[config.mk]
export PLATFORM = asap7
export DESIGN_NAME = matrix_meta_reader
export DESIGN_NICKNAME = d
export VERILOG_FILES = /design/src/rtl/matrix_meta_reader.sv
export SDC_FILE = /design/constraint.sdc
export NUM_CORES = 1
export LEC_CHECK = 0
export ABC_AREA = 1
export ABC_CLOCK_PERIOD_IN_PS = 170
export BUFFER_PORTS_ARGS = -buffer_cell BUFx2_ASAP7_75t_R
export CORE_ASPECT_RATIO = 1.2
export CORE_MARGIN = 0.75
export CORE_UTILIZATION = 43
export CORNER = BC
export CTS_CLUSTER_DIAMETER = 20
export DETAILED_ROUTE_END_ITERATION = 8
export PLACE_DENSITY = 0.67
export SKIP_LAST_GASP = 1
export SLEW_MARGIN = 10
export SYNTH_ARGS = -nofsm -noshare
export SYNTH_HDL_FRONTEND = slang
export SYNTH_SLANG_ARGS = --single-unit
[constraint.sdc]
# times in ps, capacitances in fF
create_clock -name clk -period 170 [get_ports clk]
set_input_delay 34 -clock clk [delete_from_list [all_inputs] [get_ports clk]]
set_output_delay 34 -clock clk [all_outputs]
set_load 5 [all_outputs]
[src/rtl/matrix_meta_reader.sv]
// matrix_meta_reader: fetches the three metadata words of one matrix block
// from BRAM and returns them decoded as rows, cols and an 8-byte name.
// Optional build macro MATRIX_META_CHECK_EN adds a format check on meta_error.
//
// state  | meaning
// IDLE   | waiting for read_request
// ISSUE0 | matrix_id latched; next edge issues word0 read
// ISSUE1 | word0 read on the bus; next edge issues word1
// ISSUE2 | word1 read on the bus; next edge issues word2
// WAIT   | reads issued, waiting for word2 to come back
// DONE   | read_done pulse, results valid; can accept a new request
module matrix_meta_reader #(
   parameter int BLOCK_SIZE   = 1152,
   parameter int DATA_WIDTH   = 32,
   parameter int ADDR_WIDTH   = 14,
   parameter int READ_LATENCY = 1,
   parameter int MAX_DIM      = 32
) (
   input  logic                  clk,
   input  logic                  rst_n,
   input  logic                  read_request,
   output logic                  read_ready,
   input  logic [2:0]            matrix_id,
   output logic                  read_done,
   output logic [7:0]            meta_rows,
   output logic [7:0]            meta_cols,
   output logic [63:0]           meta_name,
   output logic                  meta_valid,
   output logic                  meta_error,
   output logic                  bram_rd_en,
   output logic [ADDR_WIDTH-1:0] bram_addr,
   input  logic [DATA_WIDTH-1:0] bram_dout
);

   typedef enum logic [2:0] {IDLE, ISSUE0, ISSUE1, ISSUE2, WAIT, DONE} state_t;

   state_t                          state;
   logic [ADDR_WIDTH-1:0]           base_addr;
   logic [1:0]                      issue_idx;
   logic [READ_LATENCY-1:0]         pipe_v;
   logic [READ_LATENCY-1:0][1:0]    pipe_idx;
   logic [7:0]                      cap_rows;
   logic [7:0]                      cap_cols;
   logic [31:0]                     cap_word1;
   logic [31:0]                     cap_word2;
   logic                            cap_last;
   logic                            cap_nonzero;
   logic                            fmt_err;

   assign read_ready  = (state == IDLE) || (state == DONE);
   assign cap_nonzero = (cap_rows != 8'd0) && (cap_cols != 8'd0);

`ifdef MATRIX_META_CHECK_EN
   logic [15:0] cap_rsvd;

   // Format check on the captured word set; cleared blocks never flag.
   assign fmt_err = cap_nonzero &&
                    ((int'(cap_rows) > MAX_DIM) || (int'(cap_cols) > MAX_DIM) ||
                     (cap_rsvd != 16'd0));
`else
   localparam int unused_max_dim = MAX_DIM;
   assign fmt_err = 1'b0;
`endif

   // Sequencer: accepts requests, issues three back-to-back reads, publishes results.
   always_ff @(posedge clk) begin
      if (!rst_n) begin
         state      <= IDLE;
         base_addr  <= '0;
         issue_idx  <= 2'd0;
         bram_rd_en <= 1'b0;
         bram_addr  <= '0;
         read_done  <= 1'b0;
         meta_rows  <= 8'd0;
         meta_cols  <= 8'd0;
         meta_name  <= 64'd0;
         meta_valid <= 1'b0;
         meta_error <= 1'b0;
      end else begin
         bram_rd_en <= 1'b0;
         read_done  <= 1'b0;
         case (state)
            IDLE, DONE: begin
               if (read_request) begin
                  state     <= ISSUE0;
                  base_addr <= ADDR_WIDTH'(32'(matrix_id) * BLOCK_SIZE);
               end else begin
                  state <= IDLE;
               end
            end
            ISSUE0: begin
               bram_rd_en <= 1'b1;
               bram_addr  <= base_addr;
               issue_idx  <= 2'd0;
               state      <= ISSUE1;
            end
            ISSUE1: begin
               bram_rd_en <= 1'b1;
               bram_addr  <= base_addr + ADDR_WIDTH'(1);
               issue_idx  <= 2'd1;
               state      <= ISSUE2;
            end
            ISSUE2: begin
               bram_rd_en <= 1'b1;
               bram_addr  <= base_addr + ADDR_WIDTH'(2);
               issue_idx  <= 2'd2;
               state      <= WAIT;
            end
            WAIT: begin
               if (cap_last) begin
                  state      <= DONE;
                  read_done  <= 1'b1;
                  meta_rows  <= cap_rows;
                  meta_cols  <= cap_cols;
                  meta_name  <= {cap_word1, cap_word2};
                  meta_valid <= cap_nonzero;
                  meta_error <= fmt_err;
               end
            end
            default: state <= IDLE;
         endcase
      end
   end

   // Return path: tag each issued read and capture the word once its data lands.
   always_ff @(posedge clk) begin
      if (!rst_n) begin
         pipe_v    <= '0;
         pipe_idx  <= '0;
         cap_rows  <= 8'd0;
         cap_cols  <= 8'd0;
         cap_word1 <= 32'd0;
         cap_word2 <= 32'd0;
         cap_last  <= 1'b0;
`ifdef MATRIX_META_CHECK_EN
         cap_rsvd  <= 16'd0;
`endif
      end else begin
         pipe_v[0]   <= bram_rd_en;
         pipe_idx[0] <= issue_idx;
         for (int i = 1; i < READ_LATENCY; i++) begin
            pipe_v[i]   <= pipe_v[i-1];
            pipe_idx[i] <= pipe_idx[i-1];
         end
         cap_last <= 1'b0;
         if (pipe_v[READ_LATENCY-1]) begin
            case (pipe_idx[READ_LATENCY-1])
               2'd0: begin
                  cap_rows <= bram_dout[31:24];
                  cap_cols <= bram_dout[23:16];
`ifdef MATRIX_META_CHECK_EN
                  cap_rsvd <= bram_dout[15:0];
`endif
               end
               2'd1: cap_word1 <= bram_dout[31:0];
               default: begin
                  cap_word2 <= bram_dout[31:0];
                  cap_last  <= 1'b1;
               end
            endcase
         end
      end
   end

endmodule

* Yosys cells after proc, flatten, opt, wreduce, memory -nomap -nowiden
Cells that the tools add are included.
Operators by class: muxes and demuxes 8, add/subtract/negate cells 2, reduce and logical (&&, ||, !) cells 17, equal/unequal tests 7, bitwise logic cells 1, $mul 1
Operator list (number):
- case mux 14 bit (3 select lines) | 1
- nonzero test 8 bit | 2
- case mux 3 bit (5 select lines) | 1
- adder 14 x 1 -> 14 bit, second input constant | 1
- adder 14 x 2 -> 14 bit, second input constant | 1
- AND reduction 2 bit | 7
- multiplier 3 x 4 -> 7 bit, second input constant | 1
- == test 3 x 2 -> 1 bit, second input constant | 2
- == test 3 bit, second input constant | 2
- case mux 2 bit (3 select lines) | 1
- 2-to-1 mux 1 bit | 4
- OR reduction 2 bit | 2
- == test 3 x 1 -> 1 bit, second input constant | 1
- zero test 3 bit | 1
- 2-to-1 mux 3 bit | 1
- nonzero test 3 bit | 1
- OR reduction 3 bit | 1
- == test 2 x 1 -> 1 bit, second input constant | 1
- zero test 2 bit | 1
- inequality test 2 bit, second input constant | 1
- logical AND 1 bit | 1
- logical OR 1 bit | 1
- NOT 1 bit | 1
Word-level totals: bits of input ports 38, flip-flop bits (word level) 193, output and inout port bits 99

* Logic depth before layout (Yosys ltp)
Gate-level depths: netlist of the first run.
depth in word-level cells 4, depth in mapped cells 7, gate-level depth less buffers 5

* Worst setup path after synthesis of the first run
Ideal clock, no wire load.
path type register to register, start register state[2], end register meta_cols[0], path buffers 1, setup time 11.6 ps, period minus slack after synthesis 168.2 ps, data arrival time 156.5 ps, cell stages (with the launch flop) 7, slack 1.8 ps, data required time 158.4 ps, path through DFFHQNx1 INVx2 AND3x2 NAND2x2 BUFx2 NAND2x1 AOI21x1
Between the ends: longest elaborated chain between the ends 2
RTL lines:
- start: declaration | RTL line 37 | state_t state;
- start signal: assignment | RTL line 68 | state <= IDLE;
- start signal: assignment | RTL line 85 | state <= ISSUE0;
- start signal: assignment | RTL line 88 | state <= IDLE;
- == test 3 bit | RTL line 82 | case (state)
- AND reduction 2 bit (no source line)
- end signal: assignment | RTL line 114 | meta_cols <= cap_cols;
- end: declaration | RTL line 26 | output logic [7:0] meta_cols,
Every way passes these cells. A chain may end at the register's enable or synchronous reset.

* Worst setup path in the final report of the first run
start register state[0], end output port read_ready
Between the ends: longest elaborated chain between the ends 2, elaborated cells on any way between the ends 3, those cells by class eq/ne: 1; reduce/logical: 2
RTL lines:
- == test 3 bit / zero test 3 bit (equally long branches) | RTL line 50 | assign read_ready = (state == IDLE) || (state == DONE);
- logical OR 1 bit (*) | RTL line 50
- end: declaration | RTL line 22 | output logic read_ready,
Mark *: on every way between the ends. The rest lies on a longest branch, timed or not.

==> results of run 1 <==
synth_stat cells:
| master | number |
|---|---|
| AND2x2 | 2 |
| AND3x1 | 2 |
| AND3x2 | 1 |
| AO21x1 | 1 |
| AO32x1 | 2 |
| AOI211x1 | 46 |
| AOI21x1 | 90 |
| BUFx2 | 54 |
| BUFx3 | 9 |
| DFFHQNx1 | 178 |
| INVx1 | 178 |
| INVx2 | 2 |
| NAND2x1 | 174 |
| NAND2x2 | 2 |
| NAND3x1 | 3 |
| NOR2x1 | 59 |
| NOR2x2 | 1 |
| OA21x2 | 73 |
| OAI21x1 | 7 |
| TIELOx1 | 1 |
worst max path at each step:
stage / depth (start not counted) / end / from
5_1_grt: 5 / read_ready / state[0]$_SDFFE_PN0P_
2_1_floorplan: 6 / meta_cols[0]$_SDFFE_PN0P_ / state[2]$_SDFFE_PN0P_
3_5_place_dp: 6 / meta_cols[4]$_SDFFE_PN0P_ / state[2]$_SDFFE_PN0P_
4_1_cts: 5 / read_ready / state[0]$_SDFFE_PN0P_
6_report: 5 / read_ready / state[0]$_SDFFE_PN0P_
3_3_place_gp: 6 / meta_name[19]$_SDFFE_PN0P_ / state[2]$_SDFFE_PN0P_
sequential cells by signal (all words and copies together), names as in the netlist:
| signal | cells |
|---|---|
| meta_name | 64 |
| cap_word1 | 32 |
| cap_word2 | 32 |
| cap_cols | 8 |
| cap_rows | 8 |
| meta_cols | 8 |
| meta_rows | 8 |
| bram_addr | 4 |
| base_addr | 3 |
| state | 3 |
| pipe_idx | 2 |
| bram_rd_en | 1 |
| cap_last | 1 |
| issue_idx | 1 |
| meta_valid | 1 |
| pipe_v | 1 |
| read_done | 1 |
routing by layer:
metal  GRT usage  vias to the layer above  routed length (um)
M4        0.0247                       93                 138
M6             0                        0                   0
M5        0.0247                        0                  71
M1             -                     3129                   -
M2         0.197                     4023                 885
M7             0                        -                   0
M3         0.170                      309                1040
cell type report:
cell class	instances	area share
flip-flops and latches	178	0.371
clock buffers	21	0.0325
inverters	180	0.0578
multi-input cells	464	0.350
repair buffers	257	0.154
tie cells	7	0.00219
well taps	130	0.0271
clock inverters	9	0.00593
logic make-up (layout without fill, tap and decap cells):
logic type	Yosys count	count (layout)
and+or+nand+nor	244	245
buffers and inverters	243	467
AOI/OAI and AO/OA	219	219
DFF	178	178
other	1	7
worst register-to-register path: cells and delay by family, from the launching register on:
family | cells | stage delay, ps
buf+inv | 2 | 35
flops | 1 | 42
compound gates | 1 | 10
simple gates | 3 | 74
power breakdown:
| group | internal (uW) | switching [uW] |
|---|---|---|
| Clock | 794 | 625 |
| Sequential | 1640 | 27.2 |
| Combinational | 163 | 220 |
| Total | 2600 | 872 |
per-stage QoR:
stage          cells  hold slack [ps]  power [uW]   util
2_1_floorplan    891             36.0        1960      -
3_3_place_gp    1126             37.6        2030  0.488
3_5_place_dp    1126             37.6        2030  0.488
4_1_cts         1228          0.00545        3470  0.530
5_1_grt         1246            0.153        3550  0.539
6_report        1246            0.980        3470  0.539
what timing repair did:
item	4_1_cts	5_1_grt
gates cloned	0	1
hold endpoints to repair	84	9
resized for setup	4	73
pin swaps	2	2
hold buffers	66	7
setup buffers	7	10
setup endpoints to repair	4	122
==> results.toml, run 1 <==
[yosys]
synth_fa_ha_area_frac = 0
synth_xor_area_frac = 0
ys_types = 20
yosys.area_share.simple = 0.192
yosysWarningCount = 1
ys_seq_area_frac = 0.457
synth_top_area_share = 0.457
synth-seq-cells = 178
syn_area_um2 = 113
syn_inst = 885
synth_top_area_cell = "DFFHQNx1"
synth.avg_cell_area_um2 = 0.128
ys_top_cells_by_area = "DFFHQNx1 46%, NAND2x1 13%, AOI21x1 9.3%"
synth_comb_area_leader = "compound AO/OA/AOI/OAI gates"
synth_compound_area_frac = 0.239

[clocking]
root_buffer = "BUFx4"
cts_tree = "done"
htree_levels = 4
clock_path_buffers = 2
numCtsBuffers = 17
clkTransAtPathRegs_ps = 15
clkLatencyLatePin_ps = 64
cts_num_sinks = 178

[floorplanning]
initial_core_util = 0.437
die_y_um = 19.3
fp.coreArea_um2 = 260
die_x_um = 16.3
die-area_um2 = 315
num_rows = 65
ios = 137

[sta]
finalCritPeriodShare = 1.20
fin_setup_tns_ps = -34.6
worst_slew_pin_slew_ps = 65.1
clock_skew_ps = 4.54
hold_violations = 0
maxSlewViolCount = 0
relSlewSlack = 0.797
finalSetupViolations = 1
fmax_mhz = 4890
fin_ws_ps = -34.6
fin_crit_ps = 205
rsz0062_at_grt = "yes"

[worst_setup_path]
cp_num_buf_inv = 3
cp_max_fo = 4
worstSetupPathType = "reg -> out"
max_stage_delay_ps = 42
path_delay_family = "buffers and inverters"
worst_setup_path_end_kind = "primary output"
worst_ep_required_time_ps = 136
worstPathArrival_ps = 171
worst-r2r-setup-slack_ps = 4
reg2reg_from = "state[2]$_SDFFE_PN0P_"
slowest_stage = "DFFHQNx1"
reg2reg_depth = 6
path_cells = "BUFx3, INVx3, AOI21x1, NOR2x1, BUFx3"
start_kind = "flop"
r2r-end = "meta_name[20]$_SDFFE_PN0P_"
cp_common_cell = "BUFx3"

[detailed_routing]
routed_wl_mm = 2.14
drtIter0Drc = 77
postRouteAntennaNets = 0
drt-pass1-iter-count = 4
vias_per_cell = 6.06
vias = 7554
route.detailed.drc = 0
wl_per_cell_um = 1.72

[power_and_ir_drop]
p_leak_uw = 0.0911
peakVddDrop_v = 0.00742
p_per_area_nw_per_um2 = 24800

[global_routing]
gr-usage-all-layers = 0.0852
grt_pass1_wl_mm = 3.42
grt_max_degree = 44
grt_pass1_vias = 7171
grt-ovfl-total = 0

[layout]
final_common_cell = "DFFHQNx1"
final_cell_mix = "178 x DFFHQNx1, 175 x NAND2x1, 168 x INVx1, 139 x BUFx2, 99 x BUFx3"
nNetsFinal = 1143
fill_cells = 1344
areaGrowthSynthToFinish_pct = 23.5
drive_above_1_share = 0.339
stdcell_area_um2 = 140
register_area_um2 = 51.9
multiInputGateArea_um2 = 49.0
antenna_cells = 0

[place]
pre_cts_slack_ps = 7.85
dpl_cell_area_um2 = 127
hpwl_mm = 1.50
io_buffers = 129
gp_congestion = 0.551

[status]
outcome = "finished, violations left"
violations = "negative setup slack"

[min_path]
hold_path.class = "in -> reg"
hold_start = "bram_dout[27]"
worstHoldEndpoint = "cap_rows[3]$_SDFFE_PN0P_"
hold_path_depth = 4

[run]
drv_cap = 0
(Power assumes the default switching activity.)
==> run 2, diff against run 1 <==
--- a/config.mk
+++ b/config.mk
@@ -12,6 +12,7 @@
 export CORE_MARGIN = 0.75
 export CORE_UTILIZATION = 43
 export CORNER = BC
+export CTS_BUF_LIST = BUFx2_ASAP7_75t_R
 export CTS_CLUSTER_DIAMETER = 20
 export DETAILED_ROUTE_END_ITERATION = 8
 export PLACE_DENSITY = 0.67
==> results.toml, run 2 (same netlist as run 1, synthesis figures left out) <==
[clocking]
clock_path_buffers = 2
clkLatencyLatePin_ps = 64
clkTransAtPathRegs_ps = 36
cts_tree = "done"
cts_num_sinks = 178
numCtsBuffers = 17
htree_levels = 4
root_buffer = "BUFx2"

[layout]
drive_above_1_share = 0.406
areaGrowthSynthToFinish_pct = 31.5
final_cell_mix = "207 x BUFx3, 178 x DFFHQNx1, 173 x NAND2x1, 160 x INVx1, 130 x BUFx2"
register_area_um2 = 51.9
antenna_cells = 0
largest_reg_flops = 64
multiInputGateArea_um2 = 49.1
regMostFlops = "meta_name"
final_util = 0.575
final_common_cell = "BUFx3"
final_cells = 1356
top_regs = "meta_name x64, cap_word1 x32, cap_word2 x32"
fill_cells = 1359
nNetsFinal = 1253

[global_routing]
grt_pass1_wl_mm = 3.56
grt_max_degree = 44
grt_pass1_vias = 7599
gr-usage-all-layers = 0.0878
grt-ovfl-total = 0

[sta]
fin_ws_ps = -39.3
finalCritPeriodShare = 1.23
relSlewSlack = 0.778
maxSlewViolCount = 0
fin_crit_ps = 209
hold_violations = 0
fmax_mhz = 4780
finalSetupViolations = 59
worst_slew_pin_slew_ps = 71.2
rsz0062_at_grt = "yes"
clock_skew_ps = 6.10

[power_and_ir_drop]
p_int_uw = 2010
pwr-share-clk = 0.273
p_sw_frac = 0.294
power.switching_uw = 838
seq_power_share = 0.582
pwr-share-comb = 0.145
peakVddDrop_v = 0.00621
p_per_area_nw_per_um2 = 19100
p_leak_uw = 0.104

[worst_setup_path]
worstSetupPathType = "reg -> out"
worst-r2r-setup-slack_ps = -10
crit_end = "read_ready"
reg2reg_depth = 8
r2r-end = "meta_name[41]$_SDFFE_PN0P_"
startpoint = "state[0]$_SDFFE_PN0P_"
start_kind = "flop"
worst_setup_path_end_kind = "primary output"
cp_max_fo = 4
worst_ep_required_time_ps = 136
worstPathArrival_ps = 175
reg2reg_from = "state[2]$_SDFFE_PN0P_"

[floorplanning]
num_rows = 65
die_x_um = 16.3
initial_core_util = 0.437
die_y_um = 19.3
fp.coreArea_um2 = 260
ios = 137
die-area_um2 = 315

[detailed_routing]
vias = 8068
m2_length_um = 925
wl_per_cell_um = 1.66
route.top_layer_used = "M5"
postRouteAntennaNets = 0
drtIter0Drc = 84
m3_length_mm = 1.12
route.detailed.drc = 0
routed_wl_mm = 2.26
vias_per_cell = 5.95
wl_m4_um = 133
drt-pass1-iter-count = 3

[status]
violations = "negative setup slack"
outcome = "finished, violations left"

[place]
placed_cells = 1126
io_buffers = 129
gp_congestion = 0.551
hpwl_mm = 1.50

[run]
drv_cap = 0

[min_path]
hold_path.class = "in -> reg"
-- run 2: cell types whose count changed in the layout (fill, tap and decap cells not counted), moves of 2 or more --
cell / previous run / this run
BUFx3: 99 / 207
BUFx6f: 20 / 43
BUFx10: 16 / 0
BUFx2: 139 / 130
INVx2: 10 / 19
INVx1: 168 / 160
BUFx12f: 0 / 3
BUFx24: 2 / 0
BUFx4f: 0 / 2
INVx4: 1 / 3
NAND2x1: 175 / 173
NAND2x2: 2 / 4
-- run 2: metrics by stage --
step                      setup slack [ps]  hold slack [ps]  power, uW  instance area, um2  TNS (ps)
after floorplan                       1.84             36.0       1960                 114         0
after global placement                8.28             37.6       2030                 127         0
after detailed placement              7.85             37.6       2030                 127         0
after CTS                            -43.2             2.43       2850                 143      -246
after global routing                 -50.8            0.497       2930                 149     -1116
final                                -39.3             5.98       2850                 149      -331
-- run 2: final cells by class --
class	count	share of cell area
inverter	180	0.0550
sequential	178	0.348
clock inverter	12	0.00713
multi-input combinational	464	0.329
tie	7	0.00205
clock buffer	18	0.00879
timing repair buffer	367	0.225
tap	130	0.0254
-- run 2: repair_timing --
action	CTS	global route
setup endpoints to repair	91	188
resized for setup	127	41
endpoints found under the hold margin	86	0
pin swaps	2	2
gates cloned	0	3
setup buffers	66	56
hold buffers	75	0
-- run 2: layer usage --
| metal | vias up | global-route usage |
|---|---|---|
| M7 | - | 0 |
| M3 | 301 | 0.176 |
| M6 | 0 | 0 |
| M4 | 94 | 0.0239 |
| M1 | 3349 | - |
| M5 | 0 | 0.0264 |
| M2 | 4324 | 0.201 |
-- run 2: power groups by stage --
stage               Sequential, uW  Clock [uW]  Combinational, uW
floorplan                     1710           0                243
global placement              1720           0                315
detailed placement            1720           0                315
CTS                           1660         795                398
global route                  1660         839                433
finish                        1660         779                413
-- run 2: critical path: stages (launching register included) --
cell      delay, ps
DFFHQNx1         46
BUFx3            20
INVx3             6
AOI21x1           9
NOR2x1           10
BUFx3            19
-- run 2: worst min-delay path by stage --
stage / slack [ps] / cells after the start / start / end
floorplan: 36 / 1 / bram_rd_en$_SDFF_PN0_ / pipe_v$_SDFF_PN0_
global placement: 38 / 1 / bram_rd_en$_SDFF_PN0_ / pipe_v$_SDFF_PN0_
detailed placement: 38 / 1 / bram_rd_en$_SDFF_PN0_ / pipe_v$_SDFF_PN0_
CTS: 2 / 4 / read_request / state[0]$_SDFFE_PN0P_
global route: 0.5 / 4 / read_request / state[0]$_SDFFE_PN0P_
finish: 6 / 5 / bram_dout[13] / cap_word1[13]$_SDFFE_PN0P_
